## src/rtl/nmos_clk_gen_if.sv

```systemverilog
// Phase-enable bus between the clock generator and its consumers.
// Handshake: run is a level enable and step a request, both sampled on the clock edge; outputs are registered decodes.
interface nmos_clk_gen_if #(
  parameter int CYC_W = 32
);
  logic             run;
  logic             step;
  logic             phi1;
  logic             phi2;
  logic             phi1_stb;
  logic             phi2_stb;
  logic             idle;
  logic [CYC_W-1:0] cyc_cnt;
  logic [2:0]       dbg_state;

  modport master (
    output run, step,
    input  phi1, phi2, phi1_stb, phi2_stb, idle, cyc_cnt, dbg_state
  );

  modport slave (
    input  run, step,
    output phi1, phi2, phi1_stb, phi2_stb, idle, cyc_cnt, dbg_state
  );
endinterface

```

## src/rtl/nmos_clk_gen.sv

```systemverilog
// Two-phase non-overlapping clock generator: P1 -> G12 -> P2 -> G21 windows derived from main_clk.
// All outputs decode from registered state; a started NMOS cycle always runs through G21.
module nmos_clk_gen #(
  parameter int PHI1_LEN = 2,
  parameter int GAP12    = 1,
  parameter int PHI2_LEN = 2,
  parameter int GAP21    = 1,
  parameter int CYC_W    = 32
) (
  input  logic          main_clk,
  input  logic          main_rst,
  nmos_clk_gen_if.slave bus
);

  if (PHI1_LEN < 1 || GAP12 < 1 || PHI2_LEN < 1 || GAP21 < 1) begin : g_bad_param
    $error("nmos_clk_gen: every phase and gap length must be at least 1");
  end

  localparam int M_A     = (PHI1_LEN > GAP12) ? PHI1_LEN : GAP12;
  localparam int M_B     = (PHI2_LEN > GAP21) ? PHI2_LEN : GAP21;
  localparam int MAX_LEN = (M_A > M_B) ? M_A : M_B;
  localparam int CNT_W   = $clog2(MAX_LEN + 1);

  localparam logic [CNT_W-1:0] L_P1  = CNT_W'(PHI1_LEN - 1);
  localparam logic [CNT_W-1:0] L_G12 = CNT_W'(GAP12 - 1);
  localparam logic [CNT_W-1:0] L_P2  = CNT_W'(PHI2_LEN - 1);
  localparam logic [CNT_W-1:0] L_G21 = CNT_W'(GAP21 - 1);

  typedef enum logic [2:0] {
    HALT = 3'd0,
    P1   = 3'd1,
    G12  = 3'd2,
    P2   = 3'd3,
    G21  = 3'd4
  } state_t;

  state_t           r_state;
  logic [CNT_W-1:0] r_sub;   // cycles remaining in the current state, minus one
  logic [CYC_W-1:0] r_cyc;

  state_t           w_state_nxt;
  logic [CNT_W-1:0] w_sub_nxt;
  logic [CYC_W-1:0] w_cyc_nxt;
  logic             w_last;

  always_ff @(posedge main_clk) begin
    if (main_rst) begin
      r_state <= HALT;
      r_sub   <= '0;
      r_cyc   <= '0;
    end else begin
      r_state <= w_state_nxt;
      r_sub   <= w_sub_nxt;
      r_cyc   <= w_cyc_nxt;
    end
  end

  always_comb begin
    w_state_nxt = r_state;
    w_sub_nxt   = r_sub;
    w_cyc_nxt   = r_cyc;
    w_last      = (r_sub == '0);
    if (r_state != HALT && !w_last) begin
      w_sub_nxt = r_sub - 1'b1;
    end else begin
      case (r_state)
        HALT: begin
          // step while halted behaves like a one-cycle run; it is only looked at here
          if (bus.run || bus.step) begin
            w_state_nxt = P1;
            w_sub_nxt   = L_P1;
          end
        end
        P1: begin
          w_state_nxt = G12;
          w_sub_nxt   = L_G12;
        end
        G12: begin
          w_state_nxt = P2;
          w_sub_nxt   = L_P2;
        end
        P2: begin
          w_state_nxt = G21;
          w_sub_nxt   = L_G21;
        end
        G21: begin
          w_cyc_nxt = r_cyc + CYC_W'(1);
          if (bus.run) begin
            w_state_nxt = P1;
            w_sub_nxt   = L_P1;
          end else begin
            w_state_nxt = HALT;
            w_sub_nxt   = '0;
          end
        end
        default: begin
          w_state_nxt = HALT;
          w_sub_nxt   = '0;
        end
      endcase
    end
  end

  assign bus.phi1      = (r_state == P1);
  assign bus.phi2      = (r_state == P2);
  assign bus.phi1_stb  = (r_state == P1) && (r_sub == L_P1);
  assign bus.phi2_stb  = (r_state == P2) && (r_sub == L_P2);
  assign bus.idle      = (r_state == HALT);
  assign bus.cyc_cnt   = r_cyc;
  assign bus.dbg_state = r_state;

endmodule

```

## src/flat_wrapper.sv

```systemverilog
// flat-port wrapper written by rule: the top's interface ports become plain ports
module nmos_clk_gen_flat 
#(
  parameter int PHI1_LEN = 2,
  parameter int GAP12    = 1,
  parameter int PHI2_LEN = 2,
  parameter int GAP21    = 1,
  parameter int CYC_W    = 32
)
  (main_clk, main_rst, bus_run, bus_step, bus_phi1, bus_phi2, bus_phi1_stb, bus_phi2_stb, bus_idle, bus_cyc_cnt, bus_dbg_state);
  nmos_clk_gen_if #(.CYC_W(CYC_W)) bus_i ();
  input  logic main_clk;
  input  logic main_rst;
  input wire logic [$bits(bus_i.run)-1:0] bus_run;
  input wire logic [$bits(bus_i.step)-1:0] bus_step;
  output wire logic [$bits(bus_i.phi1)-1:0] bus_phi1;
  output wire logic [$bits(bus_i.phi2)-1:0] bus_phi2;
  output wire logic [$bits(bus_i.phi1_stb)-1:0] bus_phi1_stb;
  output wire logic [$bits(bus_i.phi2_stb)-1:0] bus_phi2_stb;
  output wire logic [$bits(bus_i.idle)-1:0] bus_idle;
  output wire logic [$bits(bus_i.cyc_cnt)-1:0] bus_cyc_cnt;
  output wire logic [$bits(bus_i.dbg_state)-1:0] bus_dbg_state;
  assign bus_i.run = bus_run;
  assign bus_i.step = bus_step;
  assign bus_phi1 = bus_i.phi1;
  assign bus_phi2 = bus_i.phi2;
  assign bus_phi1_stb = bus_i.phi1_stb;
  assign bus_phi2_stb = bus_i.phi2_stb;
  assign bus_idle = bus_i.idle;
  assign bus_cyc_cnt = bus_i.cyc_cnt;
  assign bus_dbg_state = bus_i.dbg_state;
  nmos_clk_gen #(.PHI1_LEN(PHI1_LEN), .GAP12(GAP12), .PHI2_LEN(PHI2_LEN), .GAP21(GAP21), .CYC_W(CYC_W)) u_core (.main_clk(main_clk), .main_rst(main_rst), .bus(bus_i));
endmodule
```

## config.mk

```make
export PLATFORM = ihp-sg13g2
export DESIGN_NAME = nmos_clk_gen_flat
export DESIGN_NICKNAME = d
export VERILOG_FILES = /design/src/rtl/nmos_clk_gen_if.sv /design/src/rtl/nmos_clk_gen.sv /design/src/flat_wrapper.sv
export SDC_FILE = /design/constraint.sdc
export NUM_CORES = 1
export LEC_CHECK = 0
export ABC_CLOCK_PERIOD_IN_PS = 2800
export BUFFER_PORTS_ARGS = -buffer_cell sg13g2_buf_2
export CAP_MARGIN = 10
export CORE_ASPECT_RATIO = 0.75
export CORE_MARGIN = 22
export CORE_UTILIZATION = 40
export CTS_CLUSTER_SIZE = 8
export DETAILED_ROUTE_END_ITERATION = 16
export GPL_TIMING_DRIVEN = 0
export PLACE_DENSITY = 0.67
export SLEW_MARGIN = 40
export SYNTH_ARGS = -nofsm -noshare
export SYNTH_HDL_FRONTEND = slang
export SYNTH_SLANG_ARGS = --single-unit
export TNS_END_PERCENT = 20
```

## constraint.sdc

```tcl
create_clock -name main_clk -period 2.8 [get_ports main_clk]
set_input_delay 0.56 -clock main_clk [delete_from_list [all_inputs] [get_ports main_clk]]
set_output_delay 0.56 -clock main_clk [all_outputs]
set_load 0.01 [all_outputs]
```

; ---- Word level (Yosys, flattened, before mapping)
; Cells that the tools add are included.
[word_totals]
regBits = 37
latchBits = 0
mem_bits_rw = 0
mem_bits_ro = 0
elab_cells = 30
mem_count = 0
[op_classes]
n_addsub = 2
multipliers = 0
div_mod_pow = 0
n_lt_le_gt_ge = 0
eq_ne = 7
shifts = 0
muxes = 7
bitwise_logic = 1
reduce_logical = 10
[op_table]
columns = cell, count
row1 = 32-bit by 1-bit adder with 32-bit output (second input constant), 1
row2 = 3-bit one-hot mux with 5 select lines, 1
row3 = 3-bit by 2-bit equality test with 1-bit output (second input constant), 2
row4 = 2-bit one-hot mux with 3 select lines, 1
row5 = 2-bit two-way mux, 2
row6 = 2-bit AND reduction, 2
row7 = 3-bit by 1-bit equality test with 1-bit output (second input constant), 1
row8 = 3-bit equality test (second input constant), 1
row9 = 1-bit logical AND, 3
row10 = 3-bit logical NOT, 1
row11 = 3-bit two-way mux, 1
row12 = 3-bit by 1-bit != test with 1-bit output (second input constant), 1
row13 = 3-bit nonzero test, 1
row14 = 2-bit by 1-bit equality test with 1-bit output (second input constant), 1
row15 = 2-bit logical NOT, 1
row16 = 1-bit two-way mux, 2
row17 = 2-bit by 1-bit != test with 1-bit output (second input constant), 1
row18 = 2-bit by 1-bit subtractor with 2-bit output (second input constant), 1
row19 = 1-bit logical NOT, 1
row20 = 1-bit logical OR, 1
row21 = 1-bit NOT, 1

; ---- Depth between registers and ports, before layout
; Gate-level depths: netlist of the first run.
[logic_depth]
word_depth = 5
depth_mapped = 7

; ---- Worst setup path after synthesis of the first run
; No wires, ideal clock.
[synth_timing]
path_type = reg-to-output
startpoint = register u_core.r_state[0], in the netlist u_core.bus.dbg_state[0]
endpoint = output bus_phi1_stb
t_arrival_ps = 693
slack_ps = 1547
path_stages_with_launch = 4
path_buffers = 0
cell_sequence = dfrbpq_1 > nor2b_1 > nor2b_1 > and2_1
[synth_via]
elab_chain_len = 2
[synth_rtl]
columns = element, line
row1 = from (decl), nmos_clk_gen.sv:37  ; state_t r_state;
row2 = from (signal assigned), nmos_clk_gen.sv:52  ; r_state <= w_state_nxt;
row3 = 3-bit by 1-bit equality test with 1-bit output, n/a
row4 = named net bus_phi1, flat_wrapper.sv:16  ; output wire logic [$bits(bus_i.phi1)-1:0] bus_phi1;
row5 = 1-bit logical AND, nmos_clk_gen.sv:106  ; assign bus.phi1_stb = (r_state == P1) && (r_sub == L_P1);
row6 = to (decl), flat_wrapper.sv:18  ; output wire logic [$bits(bus_i.phi1_stb)-1:0] bus_phi1_stb;
; The timed path passes the listed nets, and every way through them passes these cells.

; ---- Worst setup path in the final report of the first run
[layout_timing]
startpoint = register u_core.r_state[1], in the netlist u_core.bus.dbg_state[1]
endpoint = register u_core.r_cyc[24], in the netlist u_core.bus.cyc_cnt[24]
[layout_via]
elab_chain_len = 4
[layout_rtl]
columns = element, line
row1 = 3-bit nonzero test, nmos_clk_gen.sv:63  ; if (r_state != HALT && !w_last) begin
row2 = 1-bit logical AND, nmos_clk_gen.sv:63
row3 = 1-bit NOT (no line), n/a
row4 = 2-bit AND reduction (no line) *, n/a
row5 = to (signal assigned), nmos_clk_gen.sv:54  ; r_cyc <= w_cyc_nxt;
row6 = to (decl), nmos_clk_gen.sv:39  ; logic [CYC_W-1:0] r_cyc;
; Every way passes the cells marked *; elsewhere a longest branch is shown, timed or not.
; A chain may end at the register's enable or synchronous reset.

==> results of run 1 <==
[state kept, by name, summed over array words and instances (netlist names)]
name / flops
u_core.r_sub: 2
u_core.bus.cyc_cnt: 32
u_core.bus.dbg_state: 3
[worst max path at each step]
stage | start | endpoint | slack (ns) | cells after the start
5_1_grt | u_core.bus.dbg_state[1] | u_core.bus.cyc_cnt[24] | 0.94 | 8
4_1_cts | u_core.bus.dbg_state[1] | u_core.bus.cyc_cnt[24] | 1.04 | 8
3_5_place_dp | u_core.bus.dbg_state[1] | u_core.bus.cyc_cnt[24] | 1.07 | 8
3_3_place_gp | u_core.bus.cyc_cnt[8] | u_core.bus.cyc_cnt[25] | 1.33 | 5
6_report | u_core.bus.dbg_state[1] | u_core.bus.cyc_cnt[24] | 1.05 | 8
2_1_floorplan | u_core.bus.dbg_state[0] | bus_phi1_stb | 1.55 | 3
[stage by stage]
stage / hold slack, ns / instance area, um2
after CTS: 0.334 / 4540
after floorplan: 0.296 / 3930
after global routing: 0.356 / 4540
after global placement: 0.316 / 4320
final: 0.332 / 4540
after detailed placement: 0.324 / 4400
[worst reg2reg max path: cells and delay by family (launching register included)]
kind            cells  stage delay [ns]
simple gates        4             0.91
buf+inv             3             0.44
flops               1             0.18
compound gates      1             0.09
[logic make-up after synthesis]
logic type / share of synthesized area [%]
other: 0.198
AOI/OAI and AO/OA: 8.41
and+or+nand+nor: 28.1
xor gates and xnor gates: 7.92
buffers and inverters: 4.90
muxes: 0.990
DFF: 49.5
[layout by cell type (no fill, tap or decap), drive strengths merged]
cell	n
nand4	10
nor2	30
o21ai	5
nand3b	1
nor4	6
or2	5
buf	71
tiehi	37
nand2b	5
mux2	2
and2	8
inv	19
a21o	9
and4	5
xnor2	13
a22oi	2
and3	2
nand3	18
a21oi	14
xor2	7
or4	1
nand2	6
nor3	8
nor2b	5
dfrbpq	37
[cell type report]
| class | instances | area share (%) |
|---|---|---|
| Multi-Input combinational cell | 162 | 36.7 |
| Inverter | 16 | 1.92 |
| Clock buffer | 9 | 2.88 |
| Buffer | 8 | 2.04 |
| Tie cell | 37 | 5.91 |
| Timing Repair Buffer | 54 | 10.3 |
| Sequential cell | 37 | 39.9 |
| Clock inverter | 3 | 0.359 |
[power by group]
part	total (W)	internal, W	switching [W]
clock	0.000250	0.000121	0.000129
combinational	0.0000762	0.0000305	0.0000456
sequential	0.000732	0.000726	0.00000633
[per-layer routing]
| metal | track usage [%] | part of all wire, % |
|---|---|---|
| Metal2 | 12.9 | 53 |
| Metal3 | 8.40 | 45 |
| Metal4 | 0 | 1.4 |
| Metal5 | 0 | 0 |
==> results.cfg, run 1 <==
[clock_tree]
numClockSinks = 37
cts_tree = built
clock-root-buffer = buf_4
post_cts_resized = 0
cts_buffers = 9
clock_latency_ns = 0.24
path_clk_slew_ns = 0.04
clockBufferDepth = 2
cts_hold_buf = 0
cts_setup_buffers = 0
cts.htree.levels = 3

[layout]
syn_to_final_growth_pct = 24.0
fin_util_pct = 51.8
final.fill_count = 520
drive_above_1_share_pct = 17.8
num_antenna_cells = 0
final_nets = 329
multi_input_area_mm2 = 0.00167
stdcell_count = 326
regArea_mm2 = 0.00181

[critical_path]
crit_slowest_cell = nand4_1
cp.required_ns = 2.91
worstPathCellList = buf_1 > nor2_1 > nand4_1 > nor4_2 > buf_8 > buf_1 > nand3_1 > a21oi_1
reg2reg_setup_slack_ns = 1.05
r2r-start = u_core.bus.dbg_state[1]
slowest_delay_ns = 0.32
rr_worst_depth = 8
reg2reg_to = u_core.bus.cyc_cnt[24]
cp.buffers_inverters = 3
crit_type = reg -> reg
arrival_ns = 1.86
crit_family = simple AND/OR/NAND/NOR gates
path_max_fanout = 8
worst_setup_path_start_kind = flop
cp-end-kind = flop
cpMostUsedCell = buf_1

[sta]
setup_ws_ns = 1.05
hold_viol_final = 0
slew_headroom_pct = 88.0
tightest_slew_ns = 0.301
slew_viol_final = 0
setup_viol_count_final = 0
rsz0062_at_grt = no
clock_skew_ns = 0.00676
fanout_violations = 0
fin_crit_sh_pct = 62.6
finalSetupTns_ns = 0
period_minus_slack_ns = 1.75
fmax_mhz = 570

[power]
p_leak_nw = 280
ir_drop_mv = 2.33
powerDensity_mw_per_mm2 = 233
design_power_total_w = 0.00106

[floorplan]
coreArea_mm2 = 0.00876
die_h_um = 127
io_pins = 44
num_rows = 21
start_util_pct = 41.8
dieWidth_um = 155
taps = 0
dieArea_mm2 = 0.0196

[hold_path]
hold_path_end = u_core.r_sub[1]
hold_path_class = reg -> reg
min_path_cells = 2
min_from = u_core.r_sub[1]

[yosys]
synth.area.top_cells = dfrbpq_1 49%, nor2_1 5.7%, xnor2_1 5.1%, nand3_1 4.5%, a21oi_1 3.5%
synth_cell_types = 29
synth_seq_area_share_pct = 49.5
syn_area_mm2 = 0.00367
synth_common_cells = 37 x dfrbpq_1, 29 x nor2_1, 18 x nand3_1, 16 x inv_1, 14 x a21oi_1
synth_area_per_cell_um2 = 16.4
synthCells = 224
synth-main-ff-cell = dfrbpq_1
yosysTopAreaCellShare_pct = 49.5
yosysWarnings = 1
yosys_register_bits = 37
synth.most_common_cell = dfrbpq_1
yosysTopAreaCell = dfrbpq_1

[place]
portBuffers = 43
dp_hpwl_mm = 5.52
pre_cts_ws_ns = 1.07
place.gp.congestion = 0.488
post-place-cells = 314

[routing]
via_per_inst = 5.28
metal4WireLength_um = 98
drt_pass1_iterations = 4
drt_drc_violations_left = 0
wirelength_metal2_mm = 3.71
vias = 1722
routed_wl_mm = 6.95
initialDrtViolationCount = 68
postRouteAntennaNets = 0
wl_per_cell_um = 21.3
wl_metal3_mm = 3.14

[global_routing]
grt_pass1_vias = 1793
antenna_found_initial = 0
globalRouteOverflowTotal = 0
grtUsageTotal_pct = 5.19
grt_max_degree = 9
grt_pass1_wl_mm = 11.1

[status]
status = finished, final reports clean

[job]
maxCapViolCount = 0
No activity file was read; power rests on OpenSTA's default activity.
==> run 2, diff against run 1 <==
--- a/config.mk
+++ b/config.mk
@@ -5,7 +5,7 @@
 export SDC_FILE = /design/constraint.sdc
 export NUM_CORES = 1
 export LEC_CHECK = 0
-export ABC_CLOCK_PERIOD_IN_PS = 2800
+export ABC_CLOCK_PERIOD_IN_PS = 1750
 export BUFFER_PORTS_ARGS = -buffer_cell sg13g2_buf_2
 export CAP_MARGIN = 10
 export CORE_ASPECT_RATIO = 0.75
==> constraint.sdc (replaced) <==
create_clock -name main_clk -period 1.75 [get_ports main_clk]
set_input_delay 0.35 -clock main_clk [delete_from_list [all_inputs] [get_ports main_clk]]
set_output_delay 0.35 -clock main_clk [all_outputs]
set_load 0.01 [all_outputs]
==> run 2 against run 1 <==
  * Sequential power increased by 60%
  * Via count rose by 0.64%
  * Clock power up 59%
  * First-iteration DRC count shrank 29%
  * Critical path depth up 1
  * Critical endpoint is now u_core.bus.cyc_cnt[25]
  * Largest cell class unchanged
  * Largest power group unchanged
==> results.cfg, run 2 (same netlist as run 1, synthesis figures left out) <==
[floorplan]
taps = 0
dieArea_mm2 = 0.0196
num_rows = 21
coreArea_mm2 = 0.00876
die_h_um = 127
io_pins = 44
start_util_pct = 41.8
dieWidth_um = 155

[global_routing]
globalRouteOverflowTotal = 0
grt_pass1_vias = 1803
grt_pass1_wl_mm = 11.2
grt_max_degree = 9
grtUsageTotal_pct = 5.24
antenna_found_initial = 0

[layout]
stdcell_count = 330
final.fill_count = 515
final_cell_mix = 47 x buf_2, 37 x dfrbpq_1, 37 x tiehi
largest_register_ffs = 32
num_antenna_cells = 0
final_nets = 333
drive_above_1_share_pct = 18.5
mostFrequentLayoutCell = buf_2
syn_to_final_growth_pct = 24.9
stdcell_area_mm2 = 0.00458

[place]
dp_hpwl_mm = 5.52
pre_cts_ws_ns = 0.0246
place_area_mm2 = 0.00440
portBuffers = 43
post-place-cells = 314
place.gp.congestion = 0.488

[routing]
drt_drc_violations_left = 0
postRouteAntennaNets = 0
routed_wl_mm = 7.05
wirelength_metal2_mm = 3.70
drt_pass1_iterations = 4
initialDrtViolationCount = 48
wl_metal3_mm = 3.18
wl_per_cell_um = 21.4
metal4WireLength_um = 167
vias = 1733
via_per_inst = 5.25

[sta]
period_minus_slack_ns = 1.59
tightest_slew_ns = 0.283
clock_skew_ns = 0.00701
hold_viol_final = 0
fmax_mhz = 629
finalSetupTns_ns = 0
setup_viol_count_final = 0
fin_crit_sh_pct = 90.8
slew_viol_final = 0
rsz0062_at_grt = no
setup_ws_ns = 0.161
slew_headroom_pct = 88.7
fanout_violations = 0

[hold_path]
hold_path_class = reg -> reg
min_from = u_core.r_sub[1]

[status]
status = finished, final reports clean

[power]
p_comb_share_pct = 7.2
p_leak_nw = 279
ir_drop_mv = 3.75
internal_power_w = 0.00140
seqPwrFrac_pct = 69.2
power_frac_clock_pct = 23.6
powerDensity_mw_per_mm2 = 370
power.switching_w = 0.000288
switching_share_pct = 17.0

[clock_tree]
cts.htree.levels = 3
clock-root-buffer = buf_4
numClockSinks = 37
path_clk_slew_ns = 0.04
cts_buffers = 9
clockBufferDepth = 2
cts_hold_buf = 0
clock_latency_ns = 0.23
cts_tree = built

[critical_path]
cpMostUsedCell = buf_1
worst_setup_path_start_kind = flop
crit_slowest_cell = and4_1
setup.worst_path.start = u_core.bus.dbg_state[1]
cp-end-kind = flop
slowest_delay_ns = 0.21
arrival_ns = 1.71
cp.required_ns = 1.87
worstPathCellList = buf_1 > nor2_1 > and4_1 > buf_8 > buf_1 > nand4_1 > buf_2 > nor3_1 > mux2_1
path_max_fanout = 8
crit_type = reg -> reg
r2r-start = u_core.bus.dbg_state[1]

[job]
maxCapViolCount = 0
-- run 2: metrics by stage --
stage / util (%) / power (W) / hold slack (ns)
global placement: 49.3 / 0.00130 / 0.316
global route: 52.2 / 0.00176 / 0.334
floorplan: - / 0.00126 / 0.296
detailed placement: 50.2 / 0.00131 / 0.324
CTS: 52.0 / 0.00171 / 0.334
finish: 52.2 / 0.00169 / 0.331
-- run 2: final timing paths --
path                            end  slack (ns)  depth (start not counted)
max          u_core.bus.cyc_cnt[25]        0.16                          9
min                 u_core.r_sub[1]        0.33                          2
max reg2reg  u_core.bus.cyc_cnt[25]        0.16                          9
min reg2reg         u_core.r_sub[1]        0.33                          2
-- run 2: repair_timing --
action,4_1_cts,5_1_grt
endpoints found under the setup margin,2,5
resized for setup,0,1
cloned,0,0
endpoints found under the hold margin,0,0
pin swaps,1,3
setup buffers,2,2
-- run 2: critical path, delay by kind of cell (launching register included) --
kind,cells,cell delay (ns)
and+or+nand+nor,4,0.62
buffers and inverters,4,0.49
DFF,1,0.18
muxes,1,0.18
-- run 2: layout make-up --
cell class,count,area [um2],share of cell area (%)
tie,37,269,5.87
timing repair buffer,58,504,11.0
buffer,8,92.5,2.02
inverter,16,87.1,1.90
clock buffer,9,131,2.85
multi-input combinational,162,1670,36.4
clock inverter,3,16.3,0.357
sequential,37,1810,39.6
-- run 2: power groups by stage --
stage	sequential (W)	combinational [W]	clock, W
2_1_floorplan	0.00119	0.0000706	0
3_3_place_gp	0.00119	0.000111	0
6_report	0.00117	0.000122	0.000398
3_5_place_dp	0.00119	0.000123	0
5_1_grt	0.00117	0.000137	0.000452
4_1_cts	0.00117	0.000124	0.000411
-- run 2: per-layer routing --
metal	track usage [%]	vias up	part of all wire [%]
Metal1	-	969	-
Metal2	13.1	737	53
Metal3	8.49	27	45
Metal4	0	0	2.4
Metal5	0	-	0
==> run 3, diff against run 2 <==
--- a/config.mk
+++ b/config.mk
@@ -6,15 +6,15 @@
 export NUM_CORES = 1
 export LEC_CHECK = 0
 export ABC_CLOCK_PERIOD_IN_PS = 1750
-export BUFFER_PORTS_ARGS = -buffer_cell sg13g2_buf_2
 export CAP_MARGIN = 10
 export CORE_ASPECT_RATIO = 0.75
 export CORE_MARGIN = 22
 export CORE_UTILIZATION = 40
 export CTS_CLUSTER_SIZE = 8
 export DETAILED_ROUTE_END_ITERATION = 16
+export DONT_BUFFER_PORTS = 1
 export GPL_TIMING_DRIVEN = 0
-export PLACE_DENSITY = 0.67
+export PLACE_DENSITY = 0.61
 export SLEW_MARGIN = 40
 export SYNTH_ARGS = -nofsm -noshare
 export SYNTH_HDL_FRONTEND = slang
==> run 3 against run 2 <==
  * First-iteration DRC count rose by 60%
  * Clock skew is 0.0022 ns higher
  * Worst setup slack worse by 0.014 ns
  * Sequential share of layout area up 3.7 points
  * Die area did not move
==> results.cfg, run 3 (same netlist as run 1, synthesis figures left out) <==
[hold_path]
hold_path_class = in -> reg

[layout]
largest_register_ffs = 32
final_nets = 290
num_antenna_cells = 0
syn_to_final_growth_pct = 14.4
drive_above_1_share_pct = 6.97
stdcell_count = 287
final_cell_mix = 37 x tiehi, 35 x dfrbpq_1, 29 x nor2_1
mostFrequentLayoutCell = tiehi

[sta]
setup_viol_count_final = 0
hold_viol_final = 0
tightest_slew_ns = 0.319
period_minus_slack_ns = 1.60
slew_viol_final = 0
fmax_mhz = 624
setup_ws_ns = 0.147
slew_headroom_pct = 87.3
finalSetupTns_ns = 0
fin_crit_sh_pct = 91.6
fanout_violations = 0
rsz0062_at_grt = no
clock_skew_ns = 0.00923

[global_routing]
grt_max_degree = 10
grtUsageTotal_pct = 5.13
grt_pass1_vias = 1658
globalRouteOverflowTotal = 0
grt_pass1_wl_mm = 10.8
antenna_found_initial = 0

[critical_path]
reg2reg_setup_slack_ns = 0.15
cp-end-kind = flop
worstPathCellList = nor2_1 > and4_1 > buf_8 > buf_1 > nand4_1 > buf_2 > nor3_1 > mux2_1
cp.buffers_inverters = 3
crit_type = reg -> reg
crit_slowest_cell = dfrbpq_1
crit_family = simple AND/OR/NAND/NOR gates
slowest_delay_ns = 0.27
arrival_ns = 1.73
worst_setup_path_start_kind = flop
path_max_fanout = 9
cp.required_ns = 1.87

[clock_tree]
cts.htree.levels = 3
clock_latency_ns = 0.24
path_clk_slew_ns = 0.04
cts_hold_buf = 0
clockBufferDepth = 2
cts_tree = built
clock-root-buffer = buf_4
numClockSinks = 37
cts_buffers = 9

[floorplan]
dieArea_mm2 = 0.0196
start_util_pct = 41.8
num_rows = 21
taps = 0
die_h_um = 127
dieWidth_um = 155
io_pins = 44
coreArea_mm2 = 0.00876

[power]
switching_share_pct = 17.0
seqPwrFrac_pct = 70.6
powerDensity_mw_per_mm2 = 399
p_leak_nw = 296
ir_drop_mv = 3.14
p_comb_share_pct = 5.6
power.switching_w = 0.000285
power_frac_clock_pct = 23.8
internal_power_w = 0.00139

[place]
dp_hpwl_mm = 5.42
place.gp.congestion = 0.495
portBuffers = 0
post-place-cells = 269
pre_cts_ws_ns = 0.00314

[status]
status = finished, final reports clean

[routing]
wirelength_metal2_mm = 3.41
initialDrtViolationCount = 77
postRouteAntennaNets = 0
metal4WireLength_um = 50
wl_metal3_mm = 3.49
via_per_inst = 5.62
routed_wl_mm = 6.95
wl_per_cell_um = 24.2
vias = 1614
top_layer_used = Metal4
drt_drc_violations_left = 0
drt_pass1_iterations = 4

[job]
maxCapViolCount = 0
run 3: metrics by stage:
| stage | power [W] | instance area, um2 | hold slack (ns) | util (%) |
|---|---|---|---|---|
| floorplan | 0.00126 | 3930 | 0.296 | - |
| global placement | 0.00128 | 3930 | 0.322 | 44.8 |
| detailed placement | 0.00129 | 3990 | 0.326 | 45.5 |
| CTS | 0.00169 | 4150 | 0.255 | 47.4 |
| global route | 0.00173 | 4190 | 0.240 | 47.8 |
| finish | 0.00167 | 4190 | 0.267 | 47.8 |
run 3: worst paths after layout:
| kind | start | end | cells after the start |
|---|---|---|---|
| setup / recovery | u_core.bus.dbg_state[1] | u_core.bus.cyc_cnt[25] | 8 |
| setup reg to reg | u_core.bus.dbg_state[1] | u_core.bus.cyc_cnt[25] | 8 |
| hold / removal | main_rst | u_core.bus.cyc_cnt[25] | 2 |
| hold reg to reg | u_core.r_sub[1] | u_core.r_sub[1] | 2 |
run 3: repair_timing:
action                                 4_1_cts  5_1_grt
resized for setup                            0        3
setup endpoints to repair                    1        5
endpoints found under the hold margin        0        0
pin swaps                                    1        2
setup buffers                                2        4
run 3: cell type report:
| class | instances | area (um2) |
|---|---|---|
| Clock buffer | 9 | 131 |
| Clock inverter | 3 | 16.3 |
| Sequential cell | 37 | 1820 |
| Timing Repair Buffer | 15 | 114 |
| Multi-Input combinational cell | 162 | 1670 |
| Fill cell | 528 | 4570 |
| Tie cell | 37 | 269 |
| Inverter | 16 | 87.1 |
| Buffer | 8 | 92.5 |
run 3: power groups by stage:
stage	clock (W)	sequential (W)	combinational [W]
3_3_place_gp	0	0.00119	0.0000876
6_report	0.000398	0.00118	0.0000930
2_1_floorplan	0	0.00119	0.0000706
5_1_grt	0.000445	0.00118	0.000105
4_1_cts	0.000414	0.00118	0.0000937
3_5_place_dp	0	0.00120	0.0000930
run 3: worst register-to-register path: cells and delay by family, from the launching register on:
| family | cells | stage delay, ns |
|---|---|---|
| buf+inv | 3 | 0.35 |
| mux | 1 | 0.19 |
| simple gates | 4 | 0.69 |
| flops | 1 | 0.27 |
run 3: metal layers:
layer	up-vias	global-route usage (%)
Metal5	-	0
Metal4	0	0
Metal3	10	9.22
Metal2	717	11.6
Metal1	887	-
